==> config.mk <==
export PLATFORM = ihp-sg13g2
export DESIGN_NAME = muldiv_unit
export DESIGN_NICKNAME = d
export VERILOG_FILES = /design/src/rtl/muldiv_unit.sv
export SDC_FILE = /design/constraint.sdc
export NUM_CORES = 1
export LEC_CHECK = 0
export ABC_AREA = 1
export ABC_CLOCK_PERIOD_IN_PS = 3010
export BUFFER_PORTS_ARGS = -buffer_cell sg13g2_buf_1
export CORE_MARGIN = 20
export CORE_UTILIZATION = 56
export DETAILED_ROUTE_END_ITERATION = 8
export PLACE_DENSITY = 0.79
export SLEW_MARGIN = 0
export SYNTH_ARGS = -nofsm -noshare
export SYNTH_HDL_FRONTEND = slang
export SYNTH_SLANG_ARGS = --single-unit
==> constraint.sdc <==
create_clock -name clk -period 3.01 [get_ports clk]
set_clock_uncertainty 0.2 [all_clocks]
set_input_delay 0.1505 -clock clk [delete_from_list [all_inputs] [get_ports clk]]
set_output_delay 0.1505 -clock clk [all_outputs]
set_load 0.01 [all_outputs]
==> src/rtl/muldiv_unit.sv <==
//------------------------------------------------------------------------------
// Module   : muldiv_unit
// Function : Iterative one-bit-per-clock mult/multu/div/divu engine writing hi/lo.
// Revision : 1.0 - initial release
//------------------------------------------------------------------------------
`default_nettype none

module muldiv_unit #(
  parameter int WIDTH = 32,
  parameter int CNT_W = 5
) (
  input  logic             clk,
  input  logic             reset,
  input  logic             start,
  input  logic [1:0]       op,
  input  logic [WIDTH-1:0] gr1,
  input  logic [WIDTH-1:0] gr2,
  output logic             busy,
  output logic             done,
  output logic [WIDTH-1:0] hi,
  output logic [WIDTH-1:0] lo,
  output logic             div_by_zero
);

  typedef enum logic [1:0] {
    S_IDLE = 2'd0,
    S_CALC = 2'd1,
    S_FIX  = 2'd2,
    S_DONE = 2'd3
  } state_t;

  localparam logic [CNT_W-1:0] c_LAST = CNT_W'(WIDTH - 1);

  state_t             r_state;
  logic [CNT_W-1:0]   r_cnt;
  logic               r_div;
  logic               r_zero;
  logic               r_neg_lo;
  logic               r_neg_hi;
  logic [WIDTH-1:0]   r_opnd;
  logic [WIDTH-1:0]   r_gr1;
  logic [2*WIDTH-1:0] r_acc;
  logic               r_busy;
  logic               r_done;
  logic               r_dbz;
  logic [WIDTH-1:0]   r_hi;
  logic [WIDTH-1:0]   r_lo;

  logic               w_signed;
  logic [WIDTH-1:0]   w_a_abs;
  logic [WIDTH-1:0]   w_b_abs;
  logic [WIDTH:0]     w_madd;
  logic [WIDTH+1:0]   w_dsub;
  logic [2*WIDTH-1:0] w_prod_neg;

  assign w_signed   = ~op[0];
  assign w_a_abs    = (w_signed && gr1[WIDTH-1]) ? (-gr1) : gr1;
  assign w_b_abs    = (w_signed && gr2[WIDTH-1]) ? (-gr2) : gr2;
  // Multiply: add the multiplicand into the upper half when the low bit of the multiplier is set.
  assign w_madd     = {1'b0, r_acc[2*WIDTH-1:WIDTH]} + (r_acc[0] ? {1'b0, r_opnd} : '0);
  // Divide: trial-subtract the divisor from {remainder, next dividend bit}; bit WIDTH+1 is the borrow.
  assign w_dsub     = {1'b0, r_acc[2*WIDTH-1:WIDTH-1]} - {2'b00, r_opnd};
  assign w_prod_neg = -r_acc;

  always_ff @(posedge clk) begin
    if (reset) begin
      r_state  <= S_IDLE;
      r_cnt    <= '0;
      r_div    <= 1'b0;
      r_zero   <= 1'b0;
      r_neg_lo <= 1'b0;
      r_neg_hi <= 1'b0;
      r_opnd   <= '0;
      r_gr1    <= '0;
      r_acc    <= '0;
      r_busy   <= 1'b0;
      r_done   <= 1'b0;
      r_dbz    <= 1'b0;
      r_hi     <= '0;
      r_lo     <= '0;
    end else begin
      case (r_state)
        S_IDLE, S_DONE: begin
          r_done <= 1'b0;
          if (start) begin
            r_state  <= S_CALC;
            r_cnt    <= '0;
            r_busy   <= 1'b1;
            r_dbz    <= 1'b0;
            r_div    <= op[1];
            r_zero   <= op[1] && (gr2 == '0);
            r_neg_lo <= w_signed && (gr1[WIDTH-1] ^ gr2[WIDTH-1]);
            r_neg_hi <= w_signed && op[1] && gr1[WIDTH-1];
            r_gr1    <= gr1;
            r_opnd   <= op[1] ? w_b_abs : w_a_abs;
            r_acc    <= op[1] ? {{WIDTH{1'b0}}, w_a_abs} : {{WIDTH{1'b0}}, w_b_abs};
          end else begin
            r_state <= S_IDLE;
          end
        end
        S_CALC: begin
          if (r_div) begin
            if (!w_dsub[WIDTH+1])
              r_acc <= {w_dsub[WIDTH-1:0], r_acc[WIDTH-2:0], 1'b1};
            else
              r_acc <= {r_acc[2*WIDTH-2:0], 1'b0};
          end else begin
            r_acc <= {w_madd, r_acc[WIDTH-1:1]};
          end
          r_cnt <= r_cnt + CNT_W'(1);
          if (r_cnt == c_LAST)
            r_state <= S_FIX;
        end
        S_FIX: begin
          if (!r_div) begin
            {r_hi, r_lo} <= r_neg_lo ? w_prod_neg : r_acc;
          end else if (r_zero) begin
            r_lo <= '1;
            r_hi <= r_gr1;
          end else begin
            r_lo <= r_neg_lo ? (-r_acc[WIDTH-1:0]) : r_acc[WIDTH-1:0];
            r_hi <= r_neg_hi ? (-r_acc[2*WIDTH-1:WIDTH]) : r_acc[2*WIDTH-1:WIDTH];
          end
          r_dbz   <= r_zero;
          r_done  <= 1'b1;
          r_busy  <= 1'b0;
          r_state <= S_DONE;
        end
        default: r_state <= S_IDLE;
      endcase
    end
  end

  assign busy        = r_busy;
  assign done        = r_done;
  assign hi          = r_hi;
  assign lo          = r_lo;
  assign div_by_zero = r_dbz;

endmodule

`default_nettype wire

Word-level counts from Yosys, hierarchy flattened
Index checks and enable logic that the tools add are counted.
- register bits: 206
- latch bits: 0
- bits in writable memories: 0
- ROM bits: 0
- input bits: 69
- output and inout port bits: 67
- word-level logic and storage cells: 70
- memories: 0
- add/sub/neg operators: 8
- multiply operators: 0
- div/mod/pow operators: 0
- $lt $le $gt $ge: 0
- equal/unequal tests: 6
- shift operators: 0
- mux-type cells: 26
- bitwise operators: 2
- reduce and logical (&&, ||, !) cells: 14
- operators with widths (kind ; number):
    $mux W32 ; 11
    $mux W64 ; 4
    $neg A32 Y32 ; 4
    $pmux W64 S2 ; 1
    $neg A64 Y64 ; 1
    $sub A33 B32 Y34 ; 1
    $add A32 B32 Y33 ; 1
    $logic_not A32 Y1 ; 1
    $pmux W5 S2 ; 1
    $logic_and A1 B1 Y1 ; 6
    $pmux W1 S2 ; 3
    $pmux W2 S3 ; 1
    $reduce_and A2 Y1 ; 3
    $add A5 B1 Y5 const B ; 1
    $eq A5 B5 Y1 const B ; 1
    $mux W5 ; 1
    $eq A2 B2 Y1 const B ; 2
    $ne A2 B2 Y1 const B ; 2
    $reduce_bool A2 Y1 ; 2
    $mux W1 ; 3
    $eq A2 B1 Y1 const B ; 1
    $logic_not A2 Y1 ; 1
    $mux W2 ; 1
    $reduce_or A2 Y1 ; 1
    other kinds (2) ; 2

Logic depth before layout (Yosys ltp)
Gate-level depths: netlist (run 1).
- depth after elaboration: 6
- gate-level depth with buffers: 40
- depth with buffers taken out: 39

Least setup slack after synthesis (run 1)
No wires, ideal clock.
- kind: reg2reg
- start: reg r_acc[0]
- end: reg r_hi[29], in the netlist hi[29]
- library setup time: 0.122 ns
- data arrival time: 2.903 ns
- required time: 2.688 ns
- path slack: -0.215 ns
- cell stages (with the launch flop): 38
- buffers on the path: 3
- period minus slack after synthesis: 3.225 ns
- path through: dfrbpq_1 buf_8 inv_16 nand3_1 nand2b_2 nor2_2 nand2_2 nor2_2 nand3_1 nor2_2 nand2_2 nor2_2 nand2_2 nor3_2 nand2_2 nor2_2 nand2_2 nor3_2 (+2 left out) nand2_2 nor2_2 nand2_2 nor2_2 nand3_1 nor2_2 nand3_1 buf_4 o21ai_1 nand2_2 nor2_2 nand2b_2 buf_4 nor3_2 nand2_2 nand3_1 nand3b_1 a21oi_2
- word-level cells in the longest chain between the ends: 3
- RTL lines (item ; line ; source):
    from (decl) ; 42 ; logic [2*WIDTH-1:0] r_acc;
    from (signal assigned) ; 96 ; r_acc <= op[1] ? {{WIDTH{1'b0}}, w_a_abs} : {{WIDTH{1'b0}}, w_b_abs};
    from (signal assigned) ; 104 ; r_acc <= {w_dsub[WIDTH-1:0], r_acc[WIDTH-2:0], 1'b1};
    from (signal assigned) ; 106 ; r_acc <= {r_acc[2*WIDTH-2:0], 1'b0};
    $neg A64 Y64 ; 63 ; assign w_prod_neg = -r_acc;
    $mux W64 ; 116 ; {r_hi, r_lo} <= r_neg_lo ? w_prod_neg : r_acc;
    $mux W32 ; 115 ; if (!r_div) begin
    to (signal assigned) ; 116 ;
    to (signal assigned) ; 119 ; r_hi <= r_gr1;
    to (signal assigned) ; 122 ; r_hi <= r_neg_hi ? (-r_acc[2*WIDTH-1:WIDTH]) : r_acc[2*WIDTH-1:WIDTH];
    to (decl) ; 46 ; logic [WIDTH-1:0] r_hi;
No other way between the ends.
A chain may end at the register's enable or synchronous reset.

Final worst setup path (run 1)
- start: reg r_acc[0]
- end: reg r_hi[13], in the netlist hi[13]
Same word-level chain as after synthesis.

==> results.txt, run 1 <==
Across the VDD grid, the largest voltage drop is 0.0101 V. The weighted congestion reported at the end of routability-driven placement is 0.542. In the final routing, the length of wire on Metal2 measures 48700 µm.

The TritonCTS clock tree is done. The total of max-cap violations came out at 0. The kind of launch point of the worst setup path is a flip-flop. After synthesis, the cell types taking the most area are sg13g2_dfrbpq_1, sg13g2_a21oi_1, sg13g2_nand2_1. CTS placed an instance of sg13g2_buf_8 at the clock tree root. The detailed router's first-iteration violation count is between 4000 and 5000. Dividing the detail-routed wire length by the instance count gives around 36 µm. The highest layer touched by signal routing is Metal5. The antenna diode count came out at 0.

The height of the die came out at 274 µm. The initial antenna violation count came to 0. During I/O placement, the number of pins put on the boundary was 136. The via density per instance came out at about 7.4.

The combinational power share is 0.446. The site row count came out at 61. The global-route wire length before repair is approximately 170000 µm. In this run the worst path has a maximum fanout of 4. The H-tree was split into 2 levels.

The post-synthesis area per instance came out at 12.1 µm². The total number of nets in the final design is between 3000 and 4000. In the global route stage, overall resource usage came out at 0.195. In this run, distinct cell masters in the synthesized netlist total 37. The number of sinks handled by clock tree synthesis came out at between 200 and 250.

The peak clock frequency supported by timing came out at 219 MHz. The endpoint arrival time on the critical path came out at about 4.6 ns. The tightest slew margin relative to the limit came out at 0.816. In the synthesized netlist the dominant register cell turns out to be sg13g2_dfrbpq_1.

The final reports fail on setup timing. For this run, the number of Yosys warnings is 1. The die covers between 0.07 and 0.08 mm².

The clock latency reported for the late side of the worst-skew pair is ~0.33 ns. The initial utilization of the core area, before any placement, comes to 0.569. The run finished, with violations left. The area share of the largest cell type after synthesis is 0.330. The endpoint kind of the worst setup timing path is a flip-flop. The switching power total came out at between 5000 and 6000 µW.

Hold timing on the final database bottoms out at a slack of 0.0576 ns. The count of mapped cells out of synthesis is roughly 2500. The count of nets left with antenna violations once routing finished came out at 0. For this design the ratio of total power to cell area is between 200 and 300 mW/mm². The area overhead of the layout relative to synthesis came out at 41.0%. The total vias in the final route is about 29000. The tightest min-delay check is of the input port to flip-flop type.

The total detailed-routing wirelength came out at 140000 µm. The clock period minus worst slack is 4.57 ns. Once routing completed, OpenROAD measured the worst setup slack at -1.56 ns. Entering global routing, the biggest net connects 9 pins. The buffer depth of the longest clock path came out at 3.

Setup violations remaining at the end of the flow were counted as roughly 110. The slowest stage of the critical path is the sg13g2_nor3_2 cell. The leakage dissipation is ~1.1 µW. Of the total power, the share spent switching nets is 0.391.

The synthesized netlist occupies a cell area of between 0.03 and 0.04 mm². The wire length on Metal3 is around 46000 µm. The internal cell power came out at about 7900 µW. The ratio of cells with drive above 1 in the final layout came out at 0.102. In the routed design, unresolved DRC markers number 0. The synthesized design spends more area on one cell type than any other, namely sg13g2_dfrbpq_1. After clock tree synthesis, the clock-pin slew on the worst setup and hold paths is around 0.04 ns.

The worst setup path is of the flip-flop to flip-flop kind. The slew of the pin with the lowest slew margin came out at between 0.4 and 0.5 ns. The worst stage delay on the critical path came out at around 0.23 ns. The total length of routed Metal4 wires is between 40000 and 50000 µm. The sequential power share is 0.367. The count of final hold-check violations came out at 0. The core area is around 0.054 mm². The number of port buffers is 135.

Setup repair after global routing could not meet its margin everywhere. The max-slew violation count is 0. The first-pass detailed-route iteration total came out at 6.

The die boundary width is 274 µm. The number of fillers in the final layout is ~1700. After synthesis the netlist holds a flip-flop and latch count of between 200 and 250.

The via count of the first global-routing pass is ~23000. Of the total power, the clock network draws 0.187. The tap cell count came out at 0. The share of the clock period used by the worst path after layout came out at 1.52. The max-fanout violation count is 0. The required time of the worst setup path is between 3 and 4 ns. The number of clock buffers added by TritonCTS is 31. The sequential fraction of the synthesis area came out at 0.330. The residual overflow from global routing came out at 0.

After legalization and detailed placement, the total HPWL measured ~65000 µm. The total power draw is ~13000 µW.
==> layout by cell type (no fill, tap or decap), types with 4 or more instances in the layout <==
cell type,n
sg13g2_nor3_2,21
sg13g2_nor2b_1,33
sg13g2_and2_1,5
sg13g2_nand2b_1,43
sg13g2_inv_1,239
sg13g2_buf_16,36
sg13g2_buf_8,36
sg13g2_xor2_1,26
sg13g2_nor3_1,43
sg13g2_nand2_1,251
sg13g2_nand3_1,143
sg13g2_nand4_1,8
sg13g2_inv_2,26
sg13g2_nor2b_2,4
sg13g2_xnor2_1,99
sg13g2_nand3b_1,28
sg13g2_nand2b_2,7
sg13g2_dlygate4sd3_1,41
sg13g2_buf_1,1194
sg13g2_a221oi_1,16
sg13g2_a22oi_1,53
sg13g2_tiehi,206
sg13g2_nor2_1,217
sg13g2_nor2_2,40
sg13g2_o21ai_1,275
sg13g2_a21oi_1,353
sg13g2_dfrbpq_1,203
sg13g2_buf_2,46
sg13g2_nand2_2,111
sg13g2_a21oi_2,58
==> sequential cells by signal (all words and copies together) (netlist names) <==
name	cells
r_zero	1
r_neg_lo	1
r_div	1
r_cnt	5
r_state	2
r_acc	64
lo	32
r_neg_hi	1
div_by_zero	1
hi	32
busy	1
done	1
r_opnd	32
r_gr1	32
==> power groups by stage <==
stage               clock, µW  combinational (µW)  sequential [µW]
finish                   2410                5760             4750
global route             2470                5930             4760
CTS                      2290                4470             4640
detailed placement          0                3590             4670
global placement            0                3510             4650
floorplan                   0                2540             4580
==> worst paths after layout <==
| check | depth (start not counted) | to | slack [ns] | start |
|---|---|---|---|---|
| max | 39 | hi[13] | -1.56 | r_acc[0] |
| min | 5 | r_opnd[3] | 0.06 | gr1[3] |
| max reg2reg | 39 | hi[13] | -1.56 | r_acc[0] |
| min reg2reg | 2 | busy | 0.10 | busy |
==> per-layer routing <==
layer	GRT usage	vias up
Metal5	0.000136	-
Metal4	0.0900	781
Metal3	0.254	4694
Metal2	0.470	12300
Metal1	-	11000
==> worst max-delay path: cells and delay by family, from the launching register on <==
kind	cells	cell delay [ns]
flops	1	0.20
buf+inv	7	0.65
simple gates	29	3.06
compound gates	3	0.34
==> metrics by stage <==
| step | instances | TNS, ns | instance area [µm²] | setup slack, ns | util |
|---|---|---|---|---|---|
| detailed placement | 3117 | -24.70 | 34500 | -0.597 | 0.641 |
| global placement | 3117 | -14.31 | 34500 | -0.394 | 0.641 |
| global route | 3879 | -113.70 | 43100 | -1.65 | 0.802 |
| floorplan | 2741 | -0.866 | 32100 | -0.215 | - |
| finish | 3879 | -107.03 | 43100 | -1.56 | 0.802 |
| CTS | 3801 | -19.83 | 41600 | -0.426 | 0.773 |
==> cell families after synthesis <==
logic type      synth area share
simple gates               0.260
compound gates             0.231
buf+inv                    0.119
flops                      0.330
xor+xnor                  0.0593
other cells             0.000237
==> Yosys cell counts (2+ instances only) <==
library cell	n
sg13g2_dlygate4sd2_1	2
sg13g2_nor2_1	238
sg13g2_nand4_1	8
sg13g2_nor2_2	19
sg13g2_nor3_2	8
sg13g2_buf_16	2
sg13g2_and2_1	5
sg13g2_nor2b_1	37
sg13g2_a21o_1	3
sg13g2_a21oi_1	409
sg13g2_and3_1	2
sg13g2_nand3b_1	28
sg13g2_inv_4	2
sg13g2_nand2b_2	7
sg13g2_nand3_1	143
sg13g2_buf_1	166
sg13g2_nand2b_1	43
sg13g2_buf_8	22
sg13g2_a221oi_1	16
sg13g2_nand2_2	16
sg13g2_inv_1	258
sg13g2_nor3_1	56
sg13g2_buf_2	13
sg13g2_nand2_1	346
sg13g2_o21ai_1	275
sg13g2_xnor2_1	99
sg13g2_xor2_1	26
sg13g2_buf_4	12
sg13g2_nor4_1	2
sg13g2_a21oi_2	2
sg13g2_inv_2	8
sg13g2_dfrbpq_1	206
sg13g2_a22oi_1	53
==> area by class of cell <==
cell class,count,area (µm²),area share
multi-input combinational,1843,17700,0.410
clock buffer,33,1390,0.0322
timing repair buffer,1321,10900,0.252
clock inverter,1,7.26,0.000168
inverter,269,1600,0.0371
tie,206,1500,0.0347
sequential,206,10100,0.234
==> repair_timing <==
item,CTS,global route
resized for setup,117,216
pin swaps,42,120
setup buffers,619,218
hold endpoints to repair,46,0
hold buffers,42,0
setup endpoints to repair,75,105
Note: power is estimated with default switching activity, not from simulation.
==> run 2: changes to the inputs <==
- PLACE_DENSITY: 0.79 -> 0.75
- TNS_END_PERCENT: not set -> 1
==> run 2 against run 1 <==
The flow still finishes with violations (setup timing). Clock power is 5% lower. Fmax is 31% higher. Cell count is 17% lower. Routed wire length is 43% lower. Count of clock-buffer cells in the layout stayed put. Total power is 17% lower. Sequential power is 2% lower. Hold slack worse by 0.044 ns. Die area stayed put. First-iteration DRC count is 71% lower. Combinational power is 34% lower. Sequential share of layout area is 4.0 points higher.
==> results.txt, run 2 (synthesized netlist as in run 1, its figures left out) <==
Outcome: finished, violations left (unchanged). Violations in the final reports: setup timing (unchanged). The endpoint kind of the worst setup timing path was a flip-flop (unchanged). The minimum setup slack in the final design came out at -0.488 ns (was -1.56 ns). The total detailed-routing wirelength came out at 80200 µm (was 140000 µm). The TritonCTS clock tree is done (unchanged). The clock period minus worst slack came to 3.50 ns (was 4.57 ns). The total vias in the final route was 19400 (was 28700). The wire length on Metal3 is 35600 µm (was 46500 µm). The required time of the worst setup path was 2.99 ns (was 3.01 ns). The path depth of the worst reg2reg path came to 35 (was 39). The combined buffer and inverter count along the critical path is 3 (was 7).

The starting utilization of the core area came out at 0.569 (unchanged). The largest register by flop count was r_acc (unchanged). Top library cells by usage in the layout, fill and taps aside: sg13g2_buf_1, sg13g2_a21oi_1, sg13g2_nand2_1 (was sg13g2_buf_1, sg13g2_a21oi_1, sg13g2_o21ai_1). The sum of routed wire segments on Metal2 came to 37100 µm (was 48700 µm).

The total of max-cap violations came out at 0 (unchanged). The number of logic stages on the critical path including buffering is 35 (was 39). The number of sinks handled by clock tree synthesis is 206 (unchanged).

Setup repair after global routing missed its margin: yes (unchanged). The tightest slew margin relative to the limit came to 0.867 (was 0.816). The total clock buffers created by CTS came out at 31 (unchanged). The clock latency reported for the late side of the worst-skew pair came out at 0.32 ns (was 0.33 ns). The antenna diode count came out at 0 (unchanged). The tap cell count came out at 0 (unchanged). The origin of the critical flop-to-flop path is r_acc[0] (unchanged). The critical path startpoint is r_acc[0] (unchanged). The worst min-delay path class is input port to flip-flop (unchanged). The tightest hold margin is 0.0132 ns (was 0.0576 ns). The core area is 0.0538 mm² (unchanged). The peak supply drop came out at 0.0107 V (was 0.0101 V). The kind of launch point of the worst setup path was a flip-flop (unchanged). The first-pass detailed-route iteration total came out at 5 (was 6). The largest net degree at the start of global routing is 9 (unchanged). The worst stage delay on the critical path is 0.19 ns (was 0.23 ns). The slowest library cell on the worst path is sg13g2_dfrbpq_2 (was sg13g2_nor3_2).

The leakage dissipation came out at 1.25 µW (was 1.08 µW). The via density per instance is 6.06 (was 7.41). The die boundary width was 274 µm (unchanged). The total length of routed Metal4 wires came to 7400 µm (was 41200 µm).

The residual overflow from global routing came out at 0 (unchanged). The via count of the first global-routing pass is 18500 (was 23400). The kind of cell with the highest combined delay on the critical path is simple AND/OR/NAND/NOR gates (unchanged).

The cell count of the worst hold path came out at 4 (was 5). The weighted congestion reported at the end of routability-driven placement came out at 0.536 (was 0.542). The worst-case setup slack after placement is -0.635 ns (was -0.597 ns). The area of the die is 0.0749 mm² (unchanged). The max-fanout violation count is 0 (unchanged). The root buffer cell was sg13g2_buf_8 (unchanged). The final setup TNS is -18.00 ns (was -107.03 ns). The count of final hold-check violations came out at 0 (unchanged). The site row count came out at 61 (unchanged). The most common library cell in the layout ignoring fill and taps is sg13g2_buf_1 (unchanged). Among the stages of the critical path, the cell type that occurs most often is sg13g2_nor2_2. The half-perimeter wire length of the detailed placement result came out at 65800 µm (was 65100 µm). The critical setup path kind is flip-flop to flip-flop (unchanged).

The hold path startpoint is gr1[5] (was gr1[3]). The post-route antenna net violation count came to 0 (unchanged). The buffer depth of the longest clock path is 3 (unchanged).

The overall fraction of global-route tracks in use came out at 0.137 (was 0.195). The largest driver fanout on the critical path is 5 (was 4). The max-slew violation count came out at 0 (unchanged). The final-report setup violation count is 74 (was 111). The I/O pin total is 136 (unchanged).

The clock-pin transition on the worst setup and hold timing paths came out at 0.03 ns (was 0.04 ns). The final design instance area without fill came out at 0.0368 mm² (was 0.0431 mm²). The power density over the cells came out at 292 mW/mm² (was 300 mW/mm²). The total number of nets in the final design came out at 3273 (was 3947). The ratio of cells with drive above 1 in the final layout is 0.0521 (was 0.102). The routed wire length per instance came to 25.0 µm (was 36.1 µm).

The height of the die came out at 274 µm (unchanged). The global-route wire length before repair is 124000 µm (was 172000 µm). The area overhead of the layout relative to synthesis is 20.2% (was 41.0%). The number of port buffers is 135 (unchanged). The peak clock frequency supported by timing is 286 MHz (was 219 MHz). The slew of the pin with the lowest slew margin is 0.333 ns (was 0.462 ns).

The flip-flop count of the largest register after layout is 64 (unchanged). The total power draw is 10700 µW (was 12900 µW). The post-route DRC violation count is 0 (unchanged).

The placed instance area came out at 0.0345 mm² (about the same). The initial antenna violation count is 0 (unchanged). The share of the clock period used by the worst path after layout came to 1.16 (was 1.52). The detailed router's first-iteration violation count is 1426 (was 4963).

The deepest level of the CTS H-tree is 2 (unchanged). The endpoint arrival time on the critical path is 3.48 ns (was 4.57 ns).
-- run 2: changes by cell type in the layout (fill, tap and decap cells not counted), moves of 18 or more --
cell / delta
sg13g2_buf_8: -24
sg13g2_inv_1: +18
sg13g2_buf_1: -617
sg13g2_nand2_1: +76
sg13g2_buf_2: -26
sg13g2_a21oi_2: -52
sg13g2_nand2_2: -76
sg13g2_a21oi_1: +52
-- run 2: what timing repair did --
item / CTS / global route
hold endpoints to repair: 44 / 0
hold buffers: 39 / 0
pin swaps: 3 / 6
resized for setup: 28 / 23
endpoints found under the setup margin: 78 / 88
setup buffers: 0 / 3
-- run 2: stage by stage --
step                      cells  utilization
after floorplan            2741            -
after global placement     3129        0.642
after detailed placement   3129        0.642
after CTS                  3202        0.682
after global routing       3205        0.684
final                      3205        0.684
-- run 2: worst paths after layout --
kind / to / slack, ns
hold reg to reg: done / 0.09
setup / recovery: hi[17] / -0.49
setup reg to reg: hi[17] / -0.49
hold / removal: r_gr1[5] / 0.01
-- run 2: area by class of cell --
cell class | instances | area (µm²)
fill | 2839 | 17000
multi-input combinational | 1843 | 17000
sequential | 206 | 10100
timing repair buffer | 647 | 5260
inverter | 269 | 1520
tie | 206 | 1500
clock buffer | 33 | 1390
clock inverter | 1 | 7.26
-- run 2: report_power, final --
group / internal (µW) / switching, µW / total, µW
Clock: 1470 / 822 / 2290
Sequential: 4400 / 256 / 4650
Combinational: 1350 / 2450 / 3800
Total: 7210 / 3530 / 10700
-- run 2: per-layer routing --
| layer | vias up | share of wire | track usage |
|---|---|---|---|
| Metal1 | 9653 | - | - |
| Metal4 | 20 | 0.092 | 0.0112 |
| Metal3 | 1088 | 0.44 | 0.219 |
| Metal5 | - | 0.0015 | 0 |
| Metal2 | 8666 | 0.46 | 0.333 |
-- run 2: tightest hold or removal path, delay by kind of cell --
family	cells	cell delay [ns]
buffers and inverters	2	0.15
AOI/OAI and AO/OA	2	0.18
==> run 3: changes to the inputs <==
- SETUP_SLACK_MARGIN: not set -> 0.05
==> run 3 against run 2 <==
The run still ends with setup timing unresolved. Fmax shrank 0.16%. Sequential share of layout area is essentially flat. Combinational power is essentially flat. Global-route usage is essentially flat. Hold slack is essentially flat. Highest routed layer unchanged.
==> results.txt, run 3 (synthesized netlist as in run 1, its figures left out) <==
The share of the clock period used by the worst path after layout came out at 1.16 (about the same). The most used cell along the critical path is sg13g2_nor2_2 (unchanged). The total vias in the final route came to 19400 (about the same).

The clock power share is 0.213 (about the same). The slew of the pin with the lowest slew margin is 0.329 ns (was 0.333 ns). The max-fanout violation count is 0 (unchanged). The most common library cell in the layout ignoring fill and taps was sg13g2_buf_1 (unchanged).

The internal cell power is 7210 µW (unchanged). The peak clock frequency supported by timing came to 285 MHz (was 286 MHz). The flip-flop count of the largest register after layout came out at 64 (unchanged). The clock period minus worst slack came out at 3.50 ns (about the same).

The minimum setup slack in the final design was -0.494 ns (was -0.488 ns). The half-perimeter wire length of the detailed placement result is 65800 µm (unchanged). The max-slew violation count is 0 (unchanged). The largest driver fanout on the critical path came to 5 (unchanged).

The switching power total came to 3530 µW (about the same). The wire length on Metal3 came to 35500 µm (was 35600 µm). The clock-pin transition on the worst setup and hold timing paths came out at 0.03 ns (about the same).

The area overhead of the layout relative to synthesis came to 20.2% (about the same). The total number of nets in the final design is 3273 (unchanged). The endpoint kind of the worst setup timing path is a flip-flop (unchanged). The core area came out at 0.0538 mm² (unchanged). The detailed router's first-iteration violation count came out at 1429 (was 1426). The largest register by flop count was r_acc (unchanged). The peak supply drop is 0.0107 V (about the same). The tightest slew margin relative to the limit was 0.869 (was 0.867). The site row count came out at 61 (unchanged). The worst min-delay path class was input port to flip-flop (unchanged). The buffer depth of the longest clock path was 3 (unchanged).

The first-pass detailed-route iteration total is 5 (unchanged). The post-route DRC violation count came out at 0 (unchanged). The deepest level of the CTS H-tree came out at 2 (unchanged). Outcome: finished, violations left (unchanged). The TritonCTS clock tree was done (unchanged). The critical setup path kind is flip-flop to flip-flop (unchanged).

The critical path startpoint is r_acc[0] (unchanged). The total clock buffers created by CTS is 31 (unchanged). The global-route wire length before repair is 124000 µm (about the same). The leakage dissipation is 1.25 µW (about the same). The worst-case setup slack after placement was -0.635 ns (unchanged).

The sequential power share was 0.433 (about the same). The die boundary width is 274 µm (unchanged). The via density per instance is 6.06 (about the same). The power density over the cells is 292 mW/mm² (about the same).

The weighted congestion reported at the end of routability-driven placement was 0.536 (unchanged). The overall fraction of global-route tracks in use is 0.137 (about the same). The total power draw is 10700 µW (about the same). The total length of routed Metal4 wires came out at 7460 µm (was 7400 µm). The largest net degree at the start of global routing was 9 (unchanged). The residual overflow from global routing came out at 0 (unchanged).

The hold path startpoint is gr1[5] (unchanged). The final-report setup violation count came to 73 (was 74). The combinational power share is 0.354 (about the same). The via count of the first global-routing pass came out at 18500 (unchanged). The post-route antenna net violation count came out at 0 (unchanged). The starting utilization of the core area came out at 0.569 (unchanged). The routed wire length per instance came out at 25.0 µm (about the same). Top library cells by usage in the layout, fill and taps aside: sg13g2_buf_1, sg13g2_a21oi_1, sg13g2_nand2_1 (unchanged).

The kind of launch point of the worst setup path is a flip-flop (unchanged). The count of final hold-check violations came out at 0 (unchanged). The total of max-cap violations came out at 0 (unchanged). The sum of routed wire segments on Metal2 is 37100 µm (about the same).

Violations in the final reports: setup timing (unchanged). The number of port buffers is 135 (unchanged). The required time of the worst setup path came out at 2.99 ns (about the same). The area of the die is 0.0749 mm² (unchanged). The number of sinks handled by clock tree synthesis came out at 206 (unchanged).

The worst stage delay on the critical path came out at 0.19 ns (about the same). The total detailed-routing wirelength came out at 80200 µm (about the same). The ratio of cells with drive above 1 in the final layout is 0.0524 (was 0.0521). The height of the die came out at 274 µm (unchanged). The endpoint arrival time on the critical path came out at 3.48 ns (about the same). The tap cell count came to 0 (unchanged). Setup repair after global routing missed its margin: yes (unchanged). The initial antenna violation count came out at 0 (unchanged).

The origin of the critical flop-to-flop path is r_acc[0] (unchanged). The I/O pin total came out at 136 (unchanged). The root buffer cell is sg13g2_buf_8 (unchanged). The clock latency reported for the late side of the worst-skew pair came out at 0.32 ns (about the same). The slowest library cell on the worst path is sg13g2_dfrbpq_2 (unchanged). The antenna diode count came out at 0 (unchanged). The switching power share of the total was 0.328 (was 0.329).
[run 3: cell types whose count changed in the layout (fill, tap and decap cells not counted)]
| cell | change |
|---|---|
| sg13g2_nor2_2 | +1 |
| sg13g2_nor2_1 | -1 |
[run 3: timing repair]
item | CTS | global route
hold endpoints to repair | 44 | 0
setup buffers | 0 | 3
setup endpoints to repair | 79 | 87
resized for setup | 31 | 21
pin swaps | 3 | 6
hold buffers | 39 | 0
[run 3: stage by stage]
| stage | area [µm²] | util | cells | setup TNS, ns | hold WS [ns] |
|---|---|---|---|---|---|
| global route | 36800 | 0.684 | 3205 | -44.25 | 0.0131 |
| finish | 36800 | 0.684 | 3205 | -18.14 | 0.0130 |
| detailed placement | 34500 | 0.642 | 3129 | -26.05 | 0.0805 |
| CTS | 36700 | 0.682 | 3202 | -17.51 | 0.00133 |
| global placement | 34500 | 0.642 | 3129 | -16.75 | 0.0778 |
| floorplan | 32100 | - | 2741 | -0.959 | 0.0604 |
[run 3: worst paths after layout]
kind,endpoint,slack (ns),cells after the start
worst max register to register,hi[17],-0.49,35
worst max-delay path,hi[17],-0.49,35
worst min-delay path,r_gr1[5],0.01,4
worst min register to register,done,0.09,2
[run 3: cell type report]
type	count	area, µm²
clock buffers	33	1390
clock inverters	1	7.26
fillers	2837	17000
inverters	269	1520
multi-input cells	1843	17000
flip-flops and latches	206	10100
tie cells	206	1500
repair buffers	647	5260
[run 3: routing by layer]
layer	track usage	vias to the layer above	part of all wire
Metal5	0	-	0.0019
Metal4	0.0112	26	0.093
Metal3	0.219	1092	0.44
Metal2	0.333	8663	0.46
Metal1	-	9650	-
[run 3: power by group through the flow]
stage               combinational (µW)  sequential [µW]  clock, µW
finish                            3800             4650       2290
global route                      4200             4690       2400
CTS                               3710             4650       2300
detailed placement                3620             4680          0
global placement                  3540             4660          0
floorplan                         2540             4580          0
[run 3: worst max-delay path: cells and delay by family, from the launching register on]
kind,cells,cell delay [ns]
AO/OA/AOI/OAI,5,0.61
flip-flops,1,0.19
buffers and inverters,3,0.22
AND/OR/NAND/NOR,27,2.15
